--- src/rtl/and_mux_arbiter_if.sv ---
// Handshake and data bundle between two requesters and the shared mux arbiter.
// The master side drives requests and data; the slave side (the arbiter) returns
// grants, the mux select and the muxed data.
interface and_mux_arbiter_if #(
    parameter int WIDTH = 8
);
    logic             req0;
    logic             req1;
    logic [WIDTH-1:0] d0;
    logic [WIDTH-1:0] d1;
    logic             gnt0;
    logic             gnt1;
    logic             sel;
    logic [WIDTH-1:0] y;
    logic             valid;

    modport master (
        output req0, req1, d0, d1,
        input  gnt0, gnt1, sel, y, valid
    );

    modport slave (
        input  req0, req1, d0, d1,
        output gnt0, gnt1, sel, y, valid
    );
endinterface

--- src/rtl/and_mux_arbiter.sv ---
// Two-requester arbiter driving a shared 2:1 data mux.
// Ties from IDLE go to the requester not served last; a requester that keeps
// its grant while the other is waiting is preempted after MAX_HOLD cycles.
//
// state | meaning
// IDLE  | no owner, y forced to zero, sel holds its last value
// G0    | requester 0 owns the path, y = d0
// G1    | requester 1 owns the path, y = d1
module and_mux_arbiter #(
    parameter int WIDTH    = 8,
    parameter int MAX_HOLD = 4   // legal range 1..255
) (
    input  logic               clk,
    input  logic               rst,
    and_mux_arbiter_if.slave   bus
);

    typedef enum logic [1:0] {
        IDLE = 2'd0,
        G0   = 2'd1,
        G1   = 2'd2
    } state_t;

    localparam logic [7:0] HOLD_MAX = 8'(MAX_HOLD);

    state_t     state_q, state_d;
    logic       last_q, last_d;     // 1: requester 1 was granted most recently
    logic       sel_q, sel_d;
    logic [7:0] hold_q, hold_d;

    logic       gnt0;
    logic       gnt1;
    logic       valid;

    // State, ownership history, select and hold counter registers
    always_ff @(posedge clk or posedge rst) begin
        if (rst) begin
            state_q <= IDLE;
            last_q  <= 1'b1;
            sel_q   <= 1'b0;
            hold_q  <= 8'd0;
        end else begin
            state_q <= state_d;
            last_q  <= last_d;
            sel_q   <= sel_d;
            hold_q  <= hold_d;
        end
    end

    // Next-state selection plus bookkeeping on grant entry / retention
    always_comb begin
        state_d = state_q;
        last_d  = last_q;
        sel_d   = sel_q;
        hold_d  = hold_q;

        case (state_q)
            IDLE: begin
                if (bus.req0 && bus.req1) state_d = last_q ? G0 : G1;
                else if (bus.req0)        state_d = G0;
                else if (bus.req1)        state_d = G1;
            end
            G0: begin
                if (!bus.req0)                            state_d = bus.req1 ? G1 : IDLE;
                else if (bus.req1 && hold_q == HOLD_MAX)  state_d = G1;
            end
            G1: begin
                if (!bus.req1)                            state_d = bus.req0 ? G0 : IDLE;
                else if (bus.req0 && hold_q == HOLD_MAX)  state_d = G0;
            end
            default: state_d = IDLE;
        endcase

        if (state_d == IDLE) begin
            hold_d = 8'd0;
        end else if (state_d != state_q) begin
            hold_d = 8'd1;
            last_d = (state_d == G1);
            sel_d  = (state_d == G1);
        end else if (hold_q != HOLD_MAX) begin
            hold_d = hold_q + 8'd1;
        end
    end

    assign gnt0  = (state_q == G0);
    assign gnt1  = (state_q == G1);
    assign valid = gnt0 | gnt1;

    assign bus.gnt0  = gnt0;
    assign bus.gnt1  = gnt1;
    assign bus.valid = valid;
    assign bus.sel   = sel_q;

    // Shared data mux, zero whenever nobody owns the path
    always_comb begin
        bus.y = {WIDTH{1'b0}};
        if (valid) bus.y = sel_q ? bus.d1 : bus.d0;
    end

endmodule

--- src/flat_wrapper.sv ---
// flat-port wrapper written by rule: the top's interface ports become plain ports
module and_mux_arbiter_flat 
#(
    parameter int WIDTH    = 8,
    parameter int MAX_HOLD = 4                        
)
  (clk, rst, bus_req0, bus_req1, bus_d0, bus_d1, bus_gnt0, bus_gnt1, bus_sel, bus_y, bus_valid);
  and_mux_arbiter_if #(.WIDTH(WIDTH)) bus_i ();
  input  logic clk;
  input  logic rst;
  input wire logic [$bits(bus_i.req0)-1:0] bus_req0;
  input wire logic [$bits(bus_i.req1)-1:0] bus_req1;
  input wire logic [$bits(bus_i.d0)-1:0] bus_d0;
  input wire logic [$bits(bus_i.d1)-1:0] bus_d1;
  output wire logic [$bits(bus_i.gnt0)-1:0] bus_gnt0;
  output wire logic [$bits(bus_i.gnt1)-1:0] bus_gnt1;
  output wire logic [$bits(bus_i.sel)-1:0] bus_sel;
  output wire logic [$bits(bus_i.y)-1:0] bus_y;
  output wire logic [$bits(bus_i.valid)-1:0] bus_valid;
  assign bus_i.req0 = bus_req0;
  assign bus_i.req1 = bus_req1;
  assign bus_i.d0 = bus_d0;
  assign bus_i.d1 = bus_d1;
  assign bus_gnt0 = bus_i.gnt0;
  assign bus_gnt1 = bus_i.gnt1;
  assign bus_sel = bus_i.sel;
  assign bus_y = bus_i.y;
  assign bus_valid = bus_i.valid;
  and_mux_arbiter #(.WIDTH(WIDTH), .MAX_HOLD(MAX_HOLD)) u_core (.clk(clk), .rst(rst), .bus(bus_i));
endmodule
--- config.mk ---
export PLATFORM = ihp-sg13g2
export DESIGN_NAME = and_mux_arbiter_flat
export DESIGN_NICKNAME = d
export VERILOG_FILES = /design/src/rtl/and_mux_arbiter_if.sv /design/src/rtl/and_mux_arbiter.sv /design/src/flat_wrapper.sv
export SDC_FILE = /design/constraint.sdc
export NUM_CORES = 1
export LEC_CHECK = 0
export ABC_AREA = 1
export BUFFER_PORTS_ARGS = -buffer_cell sg13g2_buf_2
export CAP_MARGIN = 10
export CORE_AREA = 18 18 81 84
export CTS_BUF_LIST = sg13g2_buf_4 sg13g2_buf_8
export CTS_CLUSTER_SIZE = 8
export DETAILED_ROUTE_END_ITERATION = 10
export DIE_AREA = 0 0 99 102
export SYNTH_ARGS = -nofsm -noshare
export SYNTH_HDL_FRONTEND = slang
export SYNTH_SLANG_ARGS = --single-unit
--- constraint.sdc ---
create_clock -name clk -period 1.5 [get_ports clk]
set_clock_uncertainty 0.1 [all_clocks]
set_input_delay 0 -clock clk [delete_from_list [all_inputs] [get_ports clk]]
set_output_delay 0 -clock clk [all_outputs]
set_load 0.05 [all_outputs]
--- ihp-sg13g2_excerpts/config.mk ---
# Excerpt of ihp-sg13g2/config.mk
# The design's config.mk overrides what is set with ?=.
export DONT_USE_CELLS += \
sg13g2_lgcp_1 \
sg13g2_sighold \
sg13g2_slgcp_1 \
sg13g2_dfrbp_2
export IO_PLACER_V ?= Metal2
export IO_PLACER_H ?= Metal3
export MIN_ROUTING_LAYER    ?= Metal2
export MAX_ROUTING_LAYER    ?= Metal5
--- ihp-sg13g2_excerpts/tech.lef ---
# Excerpt of ihp-sg13g2/lef/sg13g2_tech.lef
LAYER Metal2
  TYPE ROUTING ;
  DIRECTION VERTICAL ;
  PITCH 0.48 ;
  WIDTH 0.20 ;
END Metal2
LAYER Metal3
  TYPE ROUTING ;
  DIRECTION HORIZONTAL ;
  PITCH 0.42 ;
  WIDTH 0.20 ;
END Metal3
LAYER Metal4
  TYPE ROUTING ;
  DIRECTION VERTICAL ;
  PITCH 0.48 ;
  WIDTH 0.20 ;
END Metal4
LAYER Metal5
  TYPE ROUTING ;
  DIRECTION HORIZONTAL ;
  PITCH 0.42 ;
  WIDTH 0.20 ;
END Metal5
# Excerpt of ihp-sg13g2/lef/sg13g2_stdcell.lef
SITE CoreSite
  CLASS CORE ;
  SIZE 0.48 BY 3.78 ;
END CoreSite
--- ihp-sg13g2_excerpts/setRC.tcl ---
# Excerpt of ihp-sg13g2/setRC.tcl
# kohm/um and pF/um, for estimates until the routed wires are extracted.
set_layer_rc -layer Metal2 -resistance 2.53519E-03 -capacitance 1.69121E-04
set_layer_rc -layer Metal3 -resistance 1.54329E-03 -capacitance 1.82832E-04
set_layer_rc -layer Metal4 -resistance 6.31424E-04 -capacitance 1.66454E-04
set_layer_rc -layer Metal5 -resistance 6.84051E-04 -capacitance 8.57431E-05
set_wire_rc -signal -resistance 2.07259E-03 -capacitance 1.73072E-04
set_wire_rc -clock -resistance 2.48603E-03 -capacitance 1.44812E-04
--- ihp-sg13g2_excerpts/cells.lib ---
/* Parts of the Liberty data used for synthesis and timing (excerpt, values as in the source). It
   holds, for a selection of cell families, the type with the most instances after synthesis of run
   1. Some cells of the worst setup path after layout of run 1 are included. Some of that path's
   arcs have their delay table, in full. Everything else is left out. */
/* ihp-sg13g2/lib/sg13g2_stdcell_typ_1p20V_25C.lib */
library (sg13g2_stdcell_typ_1p20V_25C) {
  delay_model : table_lookup;
  capacitive_load_unit (1,pf);
  leakage_power_unit : "1pW";
  time_unit : "1ns";
  voltage_unit : "1V";
  nom_temperature : 25;
  nom_voltage : 1.2;
  operating_conditions (sg13g2_stdcell_typ_1p20V_25C) {
    process : 1;
    temperature : 25;
    voltage : 1.2;
  }
  lu_table_template (TIMING_DELAY_7x7ds1) {
    variable_1 : input_net_transition;
    variable_2 : total_output_net_capacitance;
  }
  cell (sg13g2_a21oi_1) {
    area : 9.072;
    cell_leakage_power : 114.477;
    pin (Y) {
      direction : "output";
      function : "!((A1*A2)+B1)";
    }
    pin (A1) {
      direction : "input";
      capacitance : 0.00301392;
    }
    pin (A2) {
      direction : "input";
      capacitance : 0.00304949;
    }
    pin (B1) {
      direction : "input";
      capacitance : 0.00287829;
    }
  }
  cell (sg13g2_dfrbpq_1) {
    area : 48.9888;
    cell_leakage_power : 510.516;
    pin (Q) {
      direction : "output";
      function : "IQ";
    }
    pin (CLK) {
      direction : "input";
      capacitance : 0.00276968;
    }
    pin (D) {
      direction : "input";
      capacitance : 0.00141962;
    }
    pin (RESET_B) {
      direction : "input";
      capacitance : 0.00508666;
    }
    ff (IQ,IQN) {
      clear : "RESET_B'";
      clocked_on : "CLK";
      next_state : "D";
    }
  }
  cell (sg13g2_nand2_1) {
    area : 7.2576;
    cell_leakage_power : 81.2456;
    pin (Y) {
      direction : "output";
      function : "!(A*B)";
    }
    pin (A) {
      direction : "input";
      capacitance : 0.00288593;
    }
    pin (B) {
      direction : "input";
      capacitance : 0.00297812;
    }
  }
  cell (sg13g2_nand2_2) {
    area : 10.8864;
    pin (Y) {
      direction : "output";
      function : "!(A*B)";
      timing () {
        related_pin : "B";
        timing_sense : negative_unate;
        timing_type : combinational;
        cell_fall (TIMING_DELAY_7x7ds1) {
          index_1 ("0.0186, 0.0966, 0.174, 0.3294, 0.6408, 1.263, 2.5074");
          index_2 ("0.001, 0.0468, 0.078, 0.1296, 0.216, 0.36, 0.6");
          values ( \
            "0.0335398, 0.133185, 0.199677, 0.309473, 0.493418, 0.799786, 1.31017", \
            "0.0573555, 0.170153, 0.237361, 0.347459, 0.53152, 0.838136, 1.34871", \
            "0.0707263, 0.201703, 0.271956, 0.383336, 0.567648, 0.874229, 1.38559", \
            "0.0874377, 0.253501, 0.332187, 0.450887, 0.638709, 0.946017, 1.45676", \
            "0.109149, 0.33448, 0.431088, 0.567201, 0.771483, 1.08904, 1.60204", \
            "0.141235, 0.454795, 0.580609, 0.752435, 0.993675, 1.34648, 1.8855", \
            "0.190172, 0.620193, 0.797667, 1.02807, 1.33693, 1.76615, 2.37824" \
          );
        }
      }
    }
    pin (A) {
      direction : "input";
      capacitance : 0.00559162;
    }
    pin (B) {
      direction : "input";
      capacitance : 0.00571313;
    }
  }
  cell (sg13g2_nor2_1) {
    area : 7.2576;
    cell_leakage_power : 82.9235;
    pin (Y) {
      direction : "output";
      function : "!(A+B)";
    }
    pin (A) {
      direction : "input";
      capacitance : 0.00304068;
    }
    pin (B) {
      direction : "input";
      capacitance : 0.00291906;
    }
  }
  cell (sg13g2_nor3_2) {
    area : 16.3296;
    pin (Y) {
      direction : "output";
      function : "!(A+B+C)";
      timing () {
        related_pin : "C";
        timing_sense : negative_unate;
        timing_type : combinational;
        cell_rise (TIMING_DELAY_7x7ds1) {
          index_1 ("0.0186, 0.0966, 0.174, 0.3294, 0.6408, 1.263, 2.5074");
          index_2 ("0.001, 0.0468, 0.078, 0.1296, 0.216, 0.36, 0.6");
          values ( \
            "0.0462979, 0.253526, 0.390759, 0.617562, 0.997037, 1.62928, 2.68308", \
            "0.0695274, 0.282839, 0.420789, 0.648393, 1.02916, 1.66096, 2.71514", \
            "0.0837911, 0.313448, 0.451341, 0.678827, 1.05892, 1.69223, 2.74592", \
            "0.103388, 0.372808, 0.514885, 0.74282, 1.1224, 1.75539, 2.80949", \
            "0.131708, 0.469908, 0.631673, 0.872589, 1.25616, 1.88833, 2.94145", \
            "0.171893, 0.606864, 0.806901, 1.08925, 1.50625, 2.1514, 3.20189", \
            "0.229713, 0.794729, 1.05377, 1.40776, 1.91268, 2.63493, 3.73142" \
          );
        }
      }
    }
    pin (A) {
      direction : "input";
      capacitance : 0.00575969;
    }
    pin (B) {
      direction : "input";
      capacitance : 0.0057518;
    }
    pin (C) {
      direction : "input";
      capacitance : 0.00557185;
    }
  }
}
## Cells and area after synthesis of run 1, for the excerpt's cell types

Cells by type:

| library cell | count | area of all instances (µm²) |
|---|---|---|
| nand2_1 | 25 | 181.4 |
| dfrbpq_1 | 12 | 587.9 |
| nor2_1 | 11 | 79.8 |
| a21oi_1 | 10 | 90.7 |
| nand2_2 | 9 | 98.0 |
| nor3_2 | 6 | 98.0 |
| types not in the excerpt (14) | 43 | 386.5 |
| total | 116 | 1,522.3 |

## Worst setup path after layout of run 1, arc by arc

Extracted parasitics: loads include the wires, and delays are computed at the effective capacitance, not at the whole load.

| start of the path | value |
|---|---|
| kind | reg2reg |
| clock arrival at the launching flip-flop | 0.1676 ns |

Arc by arc:

| library cell | arc | edge in and out | input wire delay (ns) | input slew (ns) | fanout | load capacitance (pF) | arc delay (ns) | arrival at the output (ns) |
|---|---|---|---|---|---|---|---|---|
| dfrbpq_1 | CLK->Q | rise->fall | 0.0000 | 0.0424 | 3 | 0.0140 | 0.1975 | 0.3651 |
| nor2_2 | A->Y | fall->rise | 0.0001 | 0.0510 | 2 | 0.0141 | 0.0898 | 0.4550 |
| nand2_2 | B->Y | rise->fall | 0.0001 | 0.0764 | 1 | 0.0073 | 0.0662 | 0.5213 |
| nor2_2 | B->Y | fall->rise | 0.0001 | 0.0385 | 4 | 0.0196 | 0.0956 | 0.6170 |
| nand3_1 | A->Y | rise->fall | 0.0003 | 0.0977 | 2 | 0.0100 | 0.1294 | 0.7467 |
| nand3_1 | A->Y | fall->rise | 0.0001 | 0.1118 | 3 | 0.0169 | 0.1136 | 0.8604 |
| nand2_1 | A->Y | rise->fall | 0.0002 | 0.1038 | 1 | 0.0060 | 0.0800 | 0.9406 |
| nand2_2 | B->Y | fall->rise | 0.0000 | 0.0587 | 2 | 0.0102 | 0.0523 | 0.9930 |
| nand3_1 | B->Y | rise->fall | 0.0000 | 0.0464 | 1 | 0.0035 | 0.0778 | 1.0708 |
| buf_2 | A->X | fall->fall | 0.0000 | 0.0561 | 7 | 0.0532 | 0.1476 | 1.2184 |
| nor3_2 | C->Y | fall->rise | 0.0007 | 0.0904 | 1 | 0.0029 | 0.0765 | 1.2956 |

| end of the path | value |
|---|---|
| data arrival time | 1.2956 ns |
| required time | 1.4433 ns |
| slack | 0.1476 ns |

==> reports/summary.txt, run 1 <==
Status - finished clean
Avg Cell Area, Syn - 13.1 um2
Die Ht - 102 um
Clock buffer depth - 2
Clock latency on the worst-skew pair - 0.17 ns
Initial antenna violation count - 0
Synth Net Count - 136
Synth top area share - 38.6%
Global-route usage over all layers - 4.03%
CTS H-tree depth - 1
Max_slew headroom - 91.9%
F_max - 739 MHz
Post-Synthesis Cells - 116
Max-fanout violation count - 0
Worst Setup End Kind - flop
Area contributors post-synth - dfrbpq_1 39%, nand2_1 12%, nand2_2 6.4%, nor3_2 6.4%, a21oi_1 6.0%
Ys Warns - 1
Final setup vio count - 0
Tcrit/Tclk final - 90.2%
Initial DRC Count - 31
Vias in the first global route - 822
Wire length on Metal4 - 8 um
CORE AREA - 4010 um2
Vias per inst - 5.28
Drt first pass iters - 4
Min-Delay Path Depth - 4
Area growth syn-to-layout - 22.9%
Final setup TNS - 0 ns
Post-layout min period - 1.35 ns
Largest area contributor in the netlist - dfrbpq_1
Critical Path Start Type - flop
DP HPWL - 2.52 mm
Tapcells - 0
DR WL/cell - 19.3 um
Metal2 Routed Length - 1.48 mm
Seq/Total Area, Yosys - 38.6%
Diode count - 0
Port bufs - 31
Clock buffer count from CTS - 3
Commonest non-fill, non-tap cell in the layout - buf_2
Share of cells above drive strength 1 - 40.9%
Die X - 99 um
First-pass GRT wire length - 4.62 mm
Max-cap violations - 0
TritonCTS clock tree - done
Hold Violations, Final - 0
Req. time, crit path - 1.44 ns
Post_cts resized - 0
Crit Path Class - flop to flop
GR Overflow Total - 0
Rows - 17
Pin count of the biggest net entering global routing - 9
Unique masters post-synth - 20
DIE AREA - 10100 um2
Initial Util - 38.0%
Post-Syn Area - 1520 um2
Num ports - 32
Wirelength, routed - 2.97 mm
RD Place Congestion - 0.451
Worst Reg2Reg Path Length in Cells - 10
Worst VDD drop - 9130 uV
Clock Tree Root - buf_4
Slew Viols, Final - 0
Most frequent cells in the layout - 32 x buf_2, 25 x nand2_1, 12 x dfrbpq_1
Critical path arrival - 1.30 ns
HP Class - input pin to flop
Hold slack final - 0.0567 ns
LEAKAGE - 0.142 uW
Metal3 wire len - 1.48 mm
CTS sink count - 12
DRC Markers - 0
Clk slew on worst S/H paths - 0.04 ns
Final core occ - 46.7%
Least-Margin Pin Slew - 0.203 ns
Critical path peak fanout - 7
PwrDens - 814 nW/um2
Via count - 813
Post-route antenna net violation count - 0
Synthesized flop and latch total - 12
RSZ-0062 raised after global routing - no
Final Net Count - 176
[metal layers]
metal	vias to the layer above	share of wire, %	global-route usage, %
Metal1	453	-	-
Metal2	354	50	9.50
Metal3	6	50	6.84
Metal4	0	0.27	0
Metal5	-	0	0
[logic make-up after synthesis]
group	share of synthesized area [%]
XOR/XNOR	0.954
AND/OR/NAND/NOR	46.1
AO/OA/AOI/OAI	8.10
buffers and inverters	6.20
flip-flops	38.6
[critical path: stages, from the launching register on]
cell	delay (ns)
dfrbpq_1	0.20
nor2_2	0.09
nand2_2	0.07
nor2_2	0.10
nand3_1	0.13
nand3_1	0.11
nand2_1	0.08
nand2_2	0.05
nand3_1	0.08
buf_2	0.15
nor3_2	0.08
[cell usage after synthesis (all sizes together)]
master   n
a21oi   11
buf      2
dfrbpq  12
inv     12
nand2   34
nand2b   8
nand3    4
nand4    2
nor2    18
nor2b    1
nor3     8
o21ai    2
or2      1
xor2     1
[stage by stage]
stage               cells  total power, uW  worst slack (ns)  cell area [um2]
floorplan             116             1180            0.0221             1520
global placement      150             1380             0.201             1820
detailed placement    150             1390             0.151             1820
CTS                   153             1530             0.135             1860
global route          154             1620            0.0236             1870
finish                154             1520             0.148             1870
[path summary, 6_finish.rpt]
check	from	to	slack, ns
setup reg to reg	u_core.hold_q[0]$_DFFE_PP0P_	u_core.hold_q[5]$_DFFE_PP0P_	0.15
hold reg to reg	u_core.last_q$_DFFE_PP1P_	u_core.last_q$_DFFE_PP1P_	0.20
min in group asynchronous	rst	u_core.last_q$_DFFE_PP1P_	0.10
max in group asynchronous	rst	u_core.hold_q[3]$_DFFE_PP0P_	0.99
setup / recovery	u_core.hold_q[0]$_DFFE_PP0P_	u_core.hold_q[5]$_DFFE_PP0P_	0.15
hold / removal	bus_req0	u_core.state_q[1]$_DFF_PP0_	0.06
[report_power, final]
| part | switching (uW) | internal [uW] | total, uW |
|---|---|---|---|
| clock network | 63.0 | 73.5 | 137 |
| logic | 554 | 257 | 811 |
| registers | 35.0 | 539 | 574 |
| total | 652 | 869 | 1520 |
[flip-flops by register name, summed over array words and instances (netlist names)]
| name | flops |
|---|---|
| u_core.last_q | 1 |
| u_core.state_q | 2 |
| u_core.hold_q | 8 |
| u_core.bus.sel | 1 |
[final cells by class]
| class | instances | area, um2 |
|---|---|---|
| Inverter | 12 | 72.6 |
| Fill cell | 251 | 2140 |
| Multi-Input combinational cell | 90 | 840 |
| Timing Repair Buffer | 37 | 327 |
| Sequential cell | 12 | 588 |
| Clock buffer | 3 | 43.5 |
[timing repair]
action / in CTS / in global routing
setup buffers: 0 / 1
hold buffers: 0 / 0
endpoints found under the setup margin: 0 / 6
Power figures use the tool's default switching activity.
==> inputs of run 2 (changes only) <==
==> constraint.sdc (replaced) <==
create_clock -name clk -period 1.7 [get_ports clk]
set_clock_uncertainty 0.1 [all_clocks]
set_input_delay 0 -clock clk [delete_from_list [all_inputs] [get_ports clk]]
set_output_delay 0 -clock clk [all_outputs]
set_load 0.05 [all_outputs]
==> run 2 against run 1 <==
Sequential share of layout area increased by 0.15 points. Critical path depth is 1 higher. Total power down 12%. Clock-buffer cell count is the same. Fmax down 2.5%. Critical path type unchanged. Global-route usage rose by 0.31 points. Highest routed layer unchanged. First-iteration DRC count fell by 16%. Cell area is 0.49% lower.
==> reports/summary.txt, run 2 (same netlist as run 1, synthesis figures left out) <==
Drt first pass iters - 4 (unchanged)
Max_slew headroom - 91.8% (-0.14 points)
Clock latency on the worst-skew pair - 0.17 ns (about the same)
TritonCTS clock tree - done
Critical path arrival - 1.34 ns (+0.04 ns)
Diode count - 0 (unchanged)
First-pass GRT wire length - 4.92 mm (+6.5%)
Worst setup margin - 0.313 ns (+0.165 ns)
Critical path peak fanout - 7 (unchanged)
CTS H-tree depth - 1 (unchanged)
Register area - 588 um2 (unchanged)
Metal3 wire len - 1.44 mm (-3.0%)
RSZ-0062 raised after global routing - no
Initial DRC Count - 26 (-16%)
Post-route antenna net violation count - 0 (unchanged)
Crit Path Class - flop to flop
Crit path largest cell delay - 0.20 ns (about the same)
Pwr Total - 1340 uW (-12%)
Worst r2r src - u_core.hold_q[0]$_DFFE_PP0P_
Most frequent cells in the layout - 31 x buf_2, 25 x nand2_1, 12 x dfrbpq_1
Wirelength, routed - 2.95 mm (-0.81%)
HP Class - input pin to flop
Commonest non-fill, non-tap cell in the layout - buf_2
Filler cells - 246 (-2.0%)
PwrDens - 720 nW/um2 (-12%)
Final setup TNS - 0 ns (unchanged)
Area growth syn-to-layout - 22.3%
Vias in the first global route - 837 (+1.8%)
Cells along the critical path - nor2_2 > nand2_2 > nor2_2 > nand2_2 > nand2_2 > nand3_1 > nor2_2 > inv_2 > nand3_1 > buf_1 > nor3_2
Slew Viols, Final - 0 (unchanged)
Final setup vio count - 0 (unchanged)
Critical Path Start Type - flop
Global-route usage over all layers - 4.34% (+0.31 points)
Hold slack final - 0.0548 ns (-0.00193 ns)
Setup WS pre-CTS - 0.323 ns (+0.171 ns)
Critical path's slowest cell - dfrbpq_1
DRC Markers - 0 (unchanged)
Largest Register - u_core.hold_q
Clk slew on worst S/H paths - 0.04 ns (about the same)
Initial Util - 38.0% (unchanged)
Final Net Count - 175 (-0.57%)
Tcrit/Tclk final - 81.6% (-8.6 points)
Num ports - 32 (unchanged)
Rows - 17 (unchanged)
CP startpoint - u_core.hold_q[0]$_DFFE_PP0P_
Hold path start - bus_req0
Clock Tree Root - buf_4
GR Overflow Total - 0 (unchanged)
Post-CTS setup buffer count - 0 (unchanged)
Post-layout min period - 1.39 ns (+0.0349 ns)
Hold buffer count at CTS - 0 (unchanged)
Via count - 791 (-2.7%)
Largest regs - u_core.hold_q: 8 flops, u_core.state_q: 2 flops
Pin count of the biggest net entering global routing - 9 (unchanged)
F_max - 721 MHz (-2.5%)
Multi-input logic area - 840 um2 (unchanged)
Post_cts resized - 0 (unchanged)
Tapcells - 0 (unchanged)
Clock buffer depth - 2 (unchanged)
Worst Setup End Kind - flop
Vias per inst - 5.17 (-2.1%)
Least-Margin Pin Slew - 0.207 ns (+0.00360 ns)
Die X - 99 um (unchanged)
Port bufs - 31 (unchanged)
Share of cells above drive strength 1 - 40.5% (-0.39 points)
RD Place Congestion - 0.451 (unchanged)
Initial antenna violation count - 0 (unchanged)
Metal2 Routed Length - 1.47 mm (-0.61%)
Req. time, crit path - 1.65 ns (+0.21 ns)
Die Ht - 102 um (unchanged)
DIE AREA - 10100 um2 (unchanged)
Max-fanout violation count - 0 (unchanged)
LEAKAGE - 0.145 uW (+1.8%)
Clock buffer count from CTS - 3 (unchanged)
Wire length on Metal4 - 38 um (+380%)
CTS sink count - 12 (unchanged)
CORE AREA - 4010 um2 (unchanged)
Worst VDD drop - 9140 uV (about the same)
Largest register FFs - 8 (unchanged)
Max-cap violations - 0 (unchanged)
DR WL/cell - 19.3 um (-0.16%)
Hold Violations, Final - 0 (unchanged)
Status - finished clean
DP HPWL - 2.50 mm (-0.74%)
## run 2: changes by cell type in the layout (fill, tap and decap cells not counted)
| cell | before | now |
|---|---|---|
| buf_2 | 32 | 31 |
## run 2: cell type report
cell class	count	area share (%)
repair buffers	36	17.1
multi-input cells	90	45.1
clock buffers	3	2.34
flip-flops and latches	12	31.6
inverters	12	3.90
## run 2: critical path, delay by kind of cell (launching register included)
kind	cells	cell delay (ns)
AND/OR/NAND/NOR	9	0.72
flip-flops	1	0.20
buffers and inverters	2	0.24
## run 2: report_power, final
group,switching [uW],internal (uW)
registers,32.3,475
logic,488,222
clock network,57.0,64.9
## run 2: path summary, 6_finish.rpt
path | end | slack [ns] | depth (start not counted)
min in group asynchronous | u_core.last_q$_DFFE_PP1P_ | 0.09 | 2
hold reg to reg | u_core.last_q$_DFFE_PP1P_ | 0.20 | 2
setup reg to reg | u_core.hold_q[4]$_DFFE_PP0P_ | 0.31 | 11
max in group asynchronous | u_core.hold_q[3]$_DFFE_PP0P_ | 1.20 | 3
setup / recovery | u_core.hold_q[4]$_DFFE_PP0P_ | 0.31 | 11
hold / removal | u_core.state_q[1]$_DFF_PP0_ | 0.05 | 4
## run 2: layer usage
layer	global-route usage (%)	vias up	part of all wire [%]
Metal3	7.02	10	49
Metal4	0	0	1.3
Metal1	-	452	-
Metal2	10.7	329	50
Metal5	0	-	0
## run 2: stage by stage
step                std cells  cell area, um2  util (%)
CTS                       153            1860      46.4
floorplan                 116            1520         -
global route              153            1860      46.4
global placement          150            1820      45.3
finish                    153            1860      46.4
detailed placement        150            1820      45.3
==> inputs of run 3 (changes only) <==
--- a/config.mk
+++ b/config.mk
@@ -13,6 +13,7 @@
 export CTS_CLUSTER_SIZE = 8
 export DETAILED_ROUTE_END_ITERATION = 10
 export DIE_AREA = 0 0 99 102
+export PLACE_DENSITY = 0.66
 export SYNTH_ARGS = -nofsm -noshare
 export SYNTH_HDL_FRONTEND = slang
 export SYNTH_SLANG_ARGS = --single-unit
==> constraint.sdc (replaced) <==
create_clock -name clk -period 1.1 [get_ports clk]
set_clock_uncertainty 0.1 [all_clocks]
set_input_delay 0 -clock clk [delete_from_list [all_inputs] [get_ports clk]]
set_output_delay 0 -clock clk [all_outputs]
set_load 0.05 [all_outputs]
==> run 3 against run 2 <==
The run now ends with negative setup slack unresolved. Fmax increased by 5.9%. Flip-flop and latch count unchanged. Register-to-register slack got worse by 0.52 ns. Clock-buffer cell count unchanged. Global-route usage increased by 0.17 points. Utilization increased by 13 points. Critical endpoint is now u_core.last_q$_DFFE_PP1P_.
==> reports/summary.txt, run 3 (same netlist as run 1, synthesis figures left out) <==
Hold buffer count at CTS - 0 (unchanged)
Critical path's slowest cell - dfrbpq_2
Req. time, crit path - 1.06 ns (-0.59 ns)
Share of cells above drive strength 1 - 43.4% (+2.9 points)
Largest regs - u_core.hold_q: 8 flops, u_core.state_q: 2 flops
RSZ-0062 raised after global routing - yes
Crit path top cell by count - buf_1
F_max - 763 MHz (+5.9%)
Least-Margin Pin Slew - 0.172 ns (-0.0343 ns)
Port bufs - 31 (unchanged)
Clk slew on worst S/H paths - 0.05 ns (about the same)
Critical Path Start Type - flop
Initial Util - 38.0% (unchanged)
Hold Violations, Final - 0 (unchanged)
Wirelength, routed - 3.46 mm (+17%)
LEAKAGE - 0.116 uW (-20%)
Final Net Count - 219 (+25%)
First-pass GRT wire length - 5.26 mm (+7.0%)
Initial DRC Count - 65 (+150%)
Final setup vio count - 10 (+10)
Initial antenna violation count - 0 (unchanged)
Pin count of the biggest net entering global routing - 9 (unchanged)
Slew Viols, Final - 0 (unchanged)
CTS H-tree depth - 1 (unchanged)
TritonCTS clock tree - done
Diode count - 0 (unchanged)
Drt first pass iters - 4 (unchanged)
Critical path peak fanout - 4 (-3)
Crit path largest cell delay - 0.19 ns (about the same)
Non-Filler Instances - 198 (+29%)
Largest register FFs - 8 (unchanged)
Rows - 17 (unchanged)
Placed cells - 184 (+23%)
Area growth syn-to-layout - 55.8%
Clock buffer depth - 2 (unchanged)
Post-layout min period - 1.31 ns (-0.0773 ns)
CTS sink count - 12 (unchanged)
DRC Markers - 0 (unchanged)
Post-route antenna net violation count - 0 (unchanged)
Die X - 99 um (unchanged)
Crit Path Class - flop to flop
Vias per inst - 4.86 (-6.0%)
Global-route usage over all layers - 4.51% (+0.17 points)
GR Overflow Total - 0 (unchanged)
Filler cells - 233 (-5.3%)
Largest Register - u_core.hold_q
Max_slew headroom - 93.1% (+1.4 points)
Cells along the critical path - inv_2 > nor2_2 > nand2_2 > nor2_2 > nand2_2 > nand2_2 > nand3_1 > buf_1 > buf_1 > buf_1 > buf_2 > buf_1 > nand2_1 > nand2_1
Status - finished, violations left
Clock buffer count from CTS - 3 (unchanged)
Most frequent cells in the layout - 41 x buf_1, 29 x buf_2, 23 x nand2_1
Tapcells - 0 (unchanged)
Via count - 962 (+22%)
HP Class - input pin to asynchronous set/reset pin
Critical path arrival - 1.27 ns (-0.07 ns)
Worst VDD drop - 8240 uV (-9.8%)
Vias in the first global route - 944 (+13%)
RD Place Congestion - 0.451 (unchanged)
Num ports - 32 (unchanged)
Max-fanout violation count - 0 (unchanged)
Die Ht - 102 um (unchanged)
Commonest non-fill, non-tap cell in the layout - buf_1
Worst Setup End Kind - flop
Worst r2r src - u_core.hold_q[2]$_DFFE_PP0P_
Tcrit/Tclk final - 119% (+37 points)
CP startpoint - u_core.hold_q[2]$_DFFE_PP0P_
Pwr Total - 2540 uW (+90%)
Clock latency on the worst-skew pair - 0.17 ns (about the same)
Max-cap violations - 0 (unchanged)
DR WL/cell - 17.5 um (-9.2%)
DIE AREA - 10100 um2 (unchanged)
PwrDens - 1070 nW/um2 (+49%)
CORE AREA - 4010 um2 (unchanged)
Worst setup margin - -0.210 ns (-0.523 ns)
Failing checks - negative setup slack
DP HPWL - 2.79 mm (+12%)
Clock Tree Root - buf_4
-- run 3: cell types whose count changed in the layout (fill, tap and decap cells not counted), sizes merged --
cell / change
buf: +44
inv: +1
-- run 3: layer usage --
metal	vias up	track usage [%]	wire length [um]
Metal2	408	11.3	1900
Metal5	-	0	0
Metal1	546	-	-
Metal4	0	0	21
Metal3	8	7.10	1540
-- run 3: repair_timing --
item,in CTS,in global routing
endpoints found under the setup margin,18,19
setup buffers,8,2
cloned,0,0
resized for setup,2,19
pin swaps,6,4
endpoints found under the hold margin,0,0
-- run 3: area by class of cell --
| type | count | area, um2 | share of cell area (%) |
|---|---|---|---|
| Multi-Input combinational cell | 90 | 902 | 38.0 |
| Clock buffer | 3 | 43.5 | 1.84 |
| Timing Repair Buffer | 80 | 751 | 31.7 |
| Sequential cell | 12 | 593 | 25.0 |
| Clock inverter | 1 | 5.44 | 0.230 |
| Inverter | 12 | 76.2 | 3.21 |
-- run 3: worst paths after layout --
path | end | slack, ns | cells past startpoint
max in group asynchronous | u_core.hold_q[4]$_DFFE_PP0P_ | 0.65 | 3
min in group clk | bus_y[7] | 0.15 | 4
worst min-delay path | u_core.bus.sel$_DFFE_PP0P_ | 0.06 | 2
worst max-delay path | u_core.last_q$_DFFE_PP1P_ | -0.21 | 14
worst min register to register | u_core.last_q$_DFFE_PP1P_ | 0.26 | 3
worst max register to register | u_core.last_q$_DFFE_PP1P_ | -0.21 | 14
-- run 3: where the power goes --
group / internal, uW / switching [uW] / total [uW]
clock network: 103 / 96.6 / 200
logic: 663 / 889 / 1550
registers: 740 / 53.3 / 793
total: 1510 / 1040 / 2540
-- run 3: per-stage QoR --
stage               area (um2)  hold WS, ns  worst slack [ns]  TNS [ns]  util, %
floorplan                 1570       0.0812            -0.205     -1.78        -
global placement          2140        0.177            -0.210     -1.82     53.5
detailed placement        2140        0.179            -0.235     -1.95     53.5
CTS                       2270       0.0625            -0.200     -1.80     56.5
global route              2370       0.0782            -0.321     -3.08     59.1
finish                    2370       0.0606            -0.210     -1.86     59.1
-- run 3: critical path, delay by kind of cell, from the launching register on --
kind / cells / cell delay [ns]
buf+inv: 6 / 0.37
flops: 1 / 0.19
simple gates: 8 / 0.52
